[src/rtl/mem_sram_ctrl.sv]
// Memory-stage responder: each 32-bit load/store becomes two 16-bit accesses
// on an asynchronous SRAM, low halfword first. The pipeline is frozen while ready is low.
module mem_sram_ctrl #(
    parameter logic [31:0] BASE_ADDR   = 32'd1024,
    parameter int          WAIT_CYCLES = 2,
    parameter int          ADDR_W      = 18
) (
    input  logic              clk,
    input  logic              rst,
    input  logic              rd_en,
    input  logic              wr_en,
    input  logic [31:0]       address,
    input  logic [31:0]       wdata,
    output logic [31:0]       rdata,
    output logic              ready,
    output logic [ADDR_W-1:0] sram_addr,
    output logic [15:0]       sram_dq_out,
    input  logic [15:0]       sram_dq_in,
    output logic              sram_dq_oe,
    output logic              sram_ce_n,
    output logic              sram_oe_n,
    output logic              sram_we_n
);

    typedef enum logic [1:0] {IDLE, LO, HI, DONE} state_t;

    localparam logic [3:0] CNT_LAST = 4'(WAIT_CYCLES - 1);

    state_t              state_q, state_d;
    logic [3:0]          cnt_q, cnt_d;
    logic                op_wr_q, op_wr_d;
    logic [ADDR_W-2:0]   base_q, base_d;
    logic [15:0]         whi_q, whi_d;
    logic [31:0]         rdata_q, rdata_d;
    logic [ADDR_W-1:0]   addr_q, addr_d;
    logic [15:0]         dq_out_q, dq_out_d;
    logic                dq_oe_q, dq_oe_d;
    logic                ce_n_q, ce_n_d;
    logic                oe_n_q, oe_n_d;
    logic                we_n_q, we_n_d;

    logic        req;
    logic        cnt_last;
    logic [31:0] off;
    logic        unused_off_bits;

    assign req      = rd_en | wr_en;
    assign cnt_last = (cnt_q == CNT_LAST);
    // Byte offset from the SRAM window; the word index is off[ADDR_W:2] and everything else aliases.
    assign off      = address - BASE_ADDR;
    assign unused_off_bits = ^{off[31:ADDR_W+1], off[1:0]};

    always_comb begin
        state_d  = state_q;
        cnt_d    = cnt_q;
        op_wr_d  = op_wr_q;
        base_d   = base_q;
        whi_d    = whi_q;
        rdata_d  = rdata_q;
        addr_d   = addr_q;
        dq_out_d = dq_out_q;
        dq_oe_d  = dq_oe_q;
        ce_n_d   = ce_n_q;
        oe_n_d   = oe_n_q;
        we_n_d   = we_n_q;

        case (state_q)
            IDLE: begin
                if (req) begin
                    // Strobes for the low half are set on the same edge that latches the request.
                    state_d = LO;
                    cnt_d   = 4'd0;
                    op_wr_d = wr_en;
                    base_d  = off[ADDR_W:2];
                    whi_d   = wdata[31:16];
                    addr_d  = {off[ADDR_W:2], 1'b0};
                    ce_n_d  = 1'b0;
                    oe_n_d  = wr_en;
                    we_n_d  = ~wr_en;
                    dq_oe_d = wr_en;
                    if (wr_en) begin
                        dq_out_d = wdata[15:0];
                    end
                end
            end
            LO: begin
                cnt_d = cnt_q + 4'd1;
                if (cnt_last) begin
                    state_d = HI;
                    cnt_d   = 4'd0;
                    addr_d  = {base_q, 1'b1};
                    if (op_wr_q) begin
                        dq_out_d = whi_q;
                    end else begin
                        rdata_d[15:0] = sram_dq_in;
                    end
                end
            end
            HI: begin
                cnt_d = cnt_q + 4'd1;
                if (cnt_last) begin
                    state_d = DONE;
                    cnt_d   = 4'd0;
                    ce_n_d  = 1'b1;
                    oe_n_d  = 1'b1;
                    we_n_d  = 1'b1;
                    dq_oe_d = 1'b0;
                    if (!op_wr_q) begin
                        rdata_d[31:16] = sram_dq_in;
                    end
                end
            end
            DONE: begin
                state_d = IDLE;
            end
            default: begin
                state_d = IDLE;
            end
        endcase
    end

    always_ff @(posedge clk or negedge rst) begin
        if (!rst) begin
            state_q  <= IDLE;
            cnt_q    <= 4'd0;
            op_wr_q  <= 1'b0;
            base_q   <= '0;
            whi_q    <= 16'd0;
            rdata_q  <= 32'd0;
            addr_q   <= '0;
            dq_out_q <= 16'd0;
            dq_oe_q  <= 1'b0;
            ce_n_q   <= 1'b1;
            oe_n_q   <= 1'b1;
            we_n_q   <= 1'b1;
        end else begin
            state_q  <= state_d;
            cnt_q    <= cnt_d;
            op_wr_q  <= op_wr_d;
            base_q   <= base_d;
            whi_q    <= whi_d;
            rdata_q  <= rdata_d;
            addr_q   <= addr_d;
            dq_out_q <= dq_out_d;
            dq_oe_q  <= dq_oe_d;
            ce_n_q   <= ce_n_d;
            oe_n_q   <= oe_n_d;
            we_n_q   <= we_n_d;
        end
    end

    // A request in DONE belongs to the next instruction, so only IDLE looks at req.
    assign ready       = ((state_q == IDLE) && !req) || (state_q == DONE);
    assign rdata       = rdata_q;
    assign sram_addr   = addr_q;
    assign sram_dq_out = dq_out_q;
    assign sram_dq_oe  = dq_oe_q;
    assign sram_ce_n   = ce_n_q;
    assign sram_oe_n   = oe_n_q;
    assign sram_we_n   = we_n_q;

endmodule

[config.mk]
export PLATFORM = asap7
export DESIGN_NAME = mem_sram_ctrl
export DESIGN_NICKNAME = d
export VERILOG_FILES = /design/src/rtl/mem_sram_ctrl.sv
export SDC_FILE = /design/constraint.sdc
export NUM_CORES = 1
export LEC_CHECK = 0
export BUFFER_PORTS_ARGS = -buffer_cell BUFx2_ASAP7_75t_R
export CAP_MARGIN = 20
export CORE_ASPECT_RATIO = 0.8
export CORE_MARGIN = 0.75
export CORE_UTILIZATION = 45
export CORNER = TC
export CTS_CLUSTER_DIAMETER = 50
export CTS_CLUSTER_SIZE = 10
export DETAILED_ROUTE_END_ITERATION = 10
export GPL_TIMING_DRIVEN = 0
export PLACE_DENSITY = 0.7
export SYNTH_ARGS = -nofsm -noshare
export SYNTH_HDL_FRONTEND = slang
export SYNTH_SLANG_ARGS = --single-unit
[constraint.sdc]
# times in ps, capacitances in fF
create_clock -name clk -period 368 [get_ports clk]
set_input_delay 73.6 -clock clk [delete_from_list [all_inputs] [get_ports clk]]
set_output_delay 73.6 -clock clk [all_outputs]
set_load 2 [all_outputs]
==> results of run 1 <==
==> routing by layer <==
layer | global-route usage [%] | part of all wire, % | up-vias
M3 | 18.9 | 47 | 425
M6 | 0 | 0 | 0
M4 | 3.15 | 11 | 96
M2 | 24.0 | 38 | 3397
M5 | 2.61 | 4.0 | 2
M7 | 0 | 0 | -
M1 | - | - | 2276
==> final cells by class <==
cell class	count	area (sq um)
fill	980	76.9
sequential	110	41.7
multi-input combinational	312	31.3
timing repair buffer	141	11.0
tie	110	4.81
inverter	101	4.49
buffer	38	3.15
tap	88	2.57
clock buffer	11	1.27
clock inverter	5	0.510
==> registers in the layout, indices dropped and copies added (netlist names), 2 cells and up <==
| name | count |
|---|---|
| base_q | 17 |
| cnt_q | 4 |
| rdata | 32 |
| sram_addr | 18 |
| sram_dq_out | 16 |
| state_q | 2 |
| whi_q | 16 |
==> critical path, stage by stage, from the launching register on <==
cell and delay [ps]:
DFFASRHQNx1 64, BUFx4f 28, AND2x2 24, AO21x1 20
BUFx2 24, BUFx2 25
==> where the power goes <==
group | total [W] | internal, W | leakage (nW) | switching [W]
Combinational | 0.00104 | 0.000474 | 44.2 | 0.000565
Clock | 0.000193 | 0.0000712 | 2.19 | 0.000122
Sequential | 0.000676 | 0.000603 | 19.4 | 0.0000729
Total | 0.00191 | 0.00115 | 65.7 | 0.000760
==> stage by stage <==
| step | instances | setup slack [ps] | hold slack, ps | total power (W) | utilization, % |
|---|---|---|---|---|---|
| 2_1_floorplan | 671 | 109 | 46.9 | 0.00147 | - |
| 3_3_place_gp | 898 | 12.5 | 57.5 | 0.00171 | 55.2 |
| 3_5_place_dp | 900 | 80.4 | 58.2 | 0.00173 | 55.7 |
| 4_1_cts | 916 | 38.1 | 5.98 | 0.00192 | 56.7 |
| 5_1_grt | 916 | 28.0 | 2.88 | 0.00198 | 56.7 |
| 6_report | 916 | 39.8 | 7.04 | 0.00191 | 56.7 |
==> synth_stat cells (3+ instances only) <==
cell / n
AO221x1: 16
DFFASRHQNx1: 110
XOR2x2: 7
OR3x1: 41
NOR2x1: 11
BUFx3: 8
AND2x2: 26
OAI21x1: 17
AO21x1: 85
AND4x1: 5
NAND2x1: 5
AND3x1: 41
OA21x2: 31
INVx1: 98
AOI221x1: 3
BUFx6f: 3
BUFx2: 26
AOI21x1: 12
==> worst paths after layout <==
path / startpoint / end / slack, ps
setup reg to reg: cnt_q[1]$_DFFE_PN0P_ / sram_dq_out[10]$_DFFE_PN0P_ / 75
hold / removal: rst / sram_dq_out[14]$_DFFE_PN0P_ / 7
min in group clk: address[7] / base_q[5]$_DFFE_PN0P_ / 23
max in group asynchronous: rst / sram_we_n$_DFFE_PN1P_ / 248
hold reg to reg: base_q[9]$_DFFE_PN0P_ / base_q[9]$_DFFE_PN0P_ / 56
setup / recovery: state_q[0]$_DFFE_PN0P_ / ready / 40
==> logic make-up (layout without fill, tap and decap cells) <==
kind of cell	after synthesis	count (layout)
buf+inv	139	296
xor+xnor	8	8
flops	110	110
simple gates	137	137
other cells	1	110
compound gates	167	167
==> flow_summary.yaml, run 1 <==
power:
  peakVddDrop_mv: 4.63
  power.density_mw_per_mm2: 18900
  p_leak_nw: 65.7
timing:
  min_period_ps: 328
  tns_ps: 0
  period_share_pct: 89.2
  setup_viol: 0
  rsz0062_at_grt: "false"
  tightest_slew_ps: 90.2
  fin_skew_ps: 5.01
  drv_slew: 0
  relSlewSlack_pct: 71.8
  fmax_ghz: 3.05
  finalHoldViolCount: 0
floorplanning:
  dieHeight_microns: 13.5
  die_w_microns: 16.5
  num_rows: 44
  io_pins: 155
  start_util_pct: 45.4
  fp.coreArea_sq_um: 178
  die_area_sq_um: 222
detailed_routing:
  drtPass1Iterations: 4
  wl_m4_microns: 192
  antenna_left: 0
  via_per_inst: 6.76
  drc: 0
  wl_microns: 1770
  m2_length_microns: 675
  wl_per_cell_microns: 1.93
  vias: 6196
  dr.first_iter.drc_count: 132
  route.m3.wl_microns: 832
synth:
  netlist_instances: 562
  synth_largest_area_cell: "DFFASRHQNx1"
  seq_area_frac_synth_pct: 51.7
  synth-seq-cells: 110
  yosys_warnings: 1
  syn_avg_cell_area_sq_um: 0.144
  synth-simple-area-share_pct: 15.7
  synth_compound_gate_area_share_pct: 21.5
  synth_cell_types: 31
  synth-async-reset-ratio_pct: 100
  yosys.area.top_type_share_pct: 51.7
  yosys-top-cells-area: "DFFASRHQNx1 52%, AO21x1 9.2%, INVx1 5.3%"
  synth_comb_area_leader: "compound AO/OA/AOI/OAI gates"
  synth_xor_area_share_pct: 1.59
  synthAdderAreaFrac_pct: 0
  syn_area_sq_um: 80.7
  synth_flop_cell: "DFFASRHQNx1"
clock_tree:
  cts.sinks: 110
  insertion_delay_ps: 68
  clkSlewWorstSetupHoldPaths_ps: 33
  cts_buffers: 9
  cts_tree: "built"
  clockBufferDepth: 2
  hold_buffers: 0
  ctsResizeCount: 0
  htreeDepth: 3
  cts_root_buffer: "BUFx4"
  postCtsSetupBuffers: 0
cells_and_area:
  mostFrequentLayoutCells: "164 x BUFx2, 110 x DFFASRHQNx1, 110 x TIEHIx1, 98 x INVx1, 85 x AO21x1"
  antenna_cells: 0
  drive_gt1_share_pct: 32.5
  nets: 907
  syn_to_final_growth_pct: 25.0
  post-route-cell-area_sq_um: 101
  final_common_cell: "BUFx2"
placed_design:
  place_hpwl_microns: 1360
  io_buffers: 139
  gp_congestion: 0.553
  dpl_cell_area_sq_um: 99.0
grt:
  grt_max_degree: 45
  overflow: 0
  grt_pass1_vias: 5857
  grt_pass1_wl_microns: 2790
  grtUsageTotal_pct: 9.90
worst_setup_path:
  end_kind: "output port"
  crit_arrival_ps: 255
  path_class: "reg2out"
  worstPathRequired_ps: 294
  worst_setup_path_start_kind: "register"
  r2r_cells: 5
  cp_max_fo: 7
worst_hold_path:
  hp-class: "in2async"
run:
  cap_violations: 0
status:
  outcome: "finished, final reports clean"
No activity file was read; power rests on OpenSTA's default activity.
==> inputs of run 2 (changes only) <==
--- a/config.mk
+++ b/config.mk
@@ -14,7 +14,6 @@
 export CTS_CLUSTER_DIAMETER = 50
 export CTS_CLUSTER_SIZE = 10
 export DETAILED_ROUTE_END_ITERATION = 10
-export GPL_TIMING_DRIVEN = 0
 export PLACE_DENSITY = 0.7
 export SYNTH_ARGS = -nofsm -noshare
 export SYNTH_HDL_FRONTEND = slang
==> run 2 against run 1 <==
Global-route usage fell by 0.35 points. First-iteration DRC count is 14% lower. Die area is the same. Sequential share of layout area rose by 1.2 points.
==> flow_summary.yaml, run 2 (synthesis gave the netlist of run 1 again) <==
cells_and_area:
  seq_area_sq_um: 41.7
  multi_input_area_sq_um: 31.3
  mostFrequentLayoutCells: "139 x BUFx2, 110 x DFFASRHQNx1, 110 x TIEHIx1, 98 x INVx1, 85 x AO21x1"
  largest_reg_flops: 32
  syn_to_final_growth_pct: 21.6
  nets: 882
  final_common_cell: "BUFx2"
  antenna_cells: 0
  nFillCells: 922
  fin_util_pct: 55.2
  drive_gt1_share_pct: 30.3
  post-route-cell-area_sq_um: 98.1
worst_setup_path:
  worstPathRequired_ps: 294
  worst_setup_path_start_kind: "register"
  slowest_delay_ps: 77
  end_kind: "output port"
  crit_slowest_cell: "DFFASRHQNx1"
  crit_arrival_ps: 276
  cp_max_fo: 21
  crit_chain: "BUFx3 > NOR2x1 > AO21x1 > BUFx2"
  path_class: "reg2out"
detailed_routing:
  dr.first_iter.drc_count: 114
  vias: 6072
  antenna_left: 0
  wl_microns: 1720
  wl_per_cell_microns: 1.93
  via_per_inst: 6.82
  drc: 0
  drtPass1Iterations: 4
timing:
  relSlewSlack_pct: 44.1
  tns_ps: 0
  period_share_pct: 95.1
  fmax_ghz: 2.86
  min_period_ps: 350
  rsz0062_at_grt: "false"
  fin_skew_ps: 6.36
  finalHoldViolCount: 0
  fin_ws_ps: 18.0
  setup_viol: 0
  tightest_slew_ps: 179
  drv_slew: 0
grt:
  m3_usage_pct: 18.1
  grt.busiest_layer: "M2"
  m2_usage_pct: 23.0
  grt_pass1_wl_microns: 2700
  grt_pass1_vias: 5629
  overflow: 0
  grt_max_degree: 53
  use_m4_pct: 3.08
  grtUsageTotal_pct: 9.55
placed_design:
  dp_slack_ps: 57.7
  place_hpwl_microns: 1250
  io_buffers: 139
  gp_congestion: 0.543
  dpl_cell_area_sq_um: 96.5
power:
  power.density_mw_per_mm2: 18800
  p_leak_nw: 61.9
  peakVddDrop_mv: 4.42
floorplanning:
  fp.coreArea_sq_um: 178
  die_area_sq_um: 222
  io_pins: 155
  start_util_pct: 45.4
  die_w_microns: 16.5
  num_rows: 44
  dieHeight_microns: 13.5
clock_tree:
  clkSlewWorstSetupHoldPaths_ps: 31
  postCtsSetupBuffers: 0
  cts_tree: "built"
  clockBufferDepth: 2
  ctsResizeCount: 0
  cts_buffers: 9
  insertion_delay_ps: 69
  cts_root_buffer: "BUFx4"
  hold_buffers: 0
  cts.sinks: 110
  htreeDepth: 3
run:
  cap_violations: 0
worst_hold_path:
  hp-class: "in2async"
status:
  outcome: "finished, final reports clean"
## run 2: cell count changes in the layout (fill, tap and decap cells not counted)
cell / before / now
BUFx4f: 1 / 0
BUFx2: 164 / 139
BUFx24: 2 / 0
INVx6: 1 / 0
INVx5: 3 / 0
BUFx3: 9 / 13
INVx3: 2 / 4
## run 2: critical path: cells and delay by family, from the launching register on
family          cells  cell delay (ps)
flops               1               77
buf+inv             2               77
simple gates        1               16
compound gates      1               37
## run 2: power by group
part           switching (W)  internal (W)
clock network       0.000112     0.0000687
logic               0.000543      0.000438
registers          0.0000792      0.000604
## run 2: per-layer routing
metal	share of wire, %	vias up	wire, microns
M7	0	-	0
M6	0	0	0
M5	4.7	2	80
M4	11	97	184
M3	47	422	802
M2	38	3326	647
M1	-	2225	-
## run 2: cell type report
| type | instances | share of cell area [%] |
|---|---|---|
| multi-input combinational | 312 | 31.9 |
| inverter | 101 | 4.58 |
| sequential | 110 | 42.5 |
| clock inverter | 3 | 0.238 |
| tie | 110 | 4.91 |
| timing repair buffer | 154 | 11.9 |
| clock buffer | 12 | 1.37 |
| tap | 88 | 2.62 |
## run 2: per-stage QoR
step | total power, W | hold WS [ps] | instances
global route | 0.00191 | 19.1 | 890
global placement | 0.00166 | 57.6 | 875
floorplan | 0.00147 | 46.9 | 671
detailed placement | 0.00168 | 57.7 | 875
CTS | 0.00185 | 21.9 | 890
finish | 0.00184 | 19.8 | 890
## run 2: path summary, 6_finish.rpt
path | startpoint | to | slack, ps | cells after the start
min in group clk | address[7] | base_q[5]$_DFFE_PN0P_ | 24 | 2
hold reg to reg | base_q[9]$_DFFE_PN0P_ | base_q[9]$_DFFE_PN0P_ | 56 | 1
setup reg to reg | state_q[0]$_DFFE_PN0P_ | sram_dq_out[12]$_DFFE_PN0P_ | 50 | 4
setup / recovery | state_q[0]$_DFFE_PN0P_ | ready | 18 | 4
max in group asynchronous | rst | base_q[2]$_DFFE_PN0P_ | 235 | 2
hold / removal | rst | sram_dq_out[8]$_DFFE_PN0P_ | 20 | 1
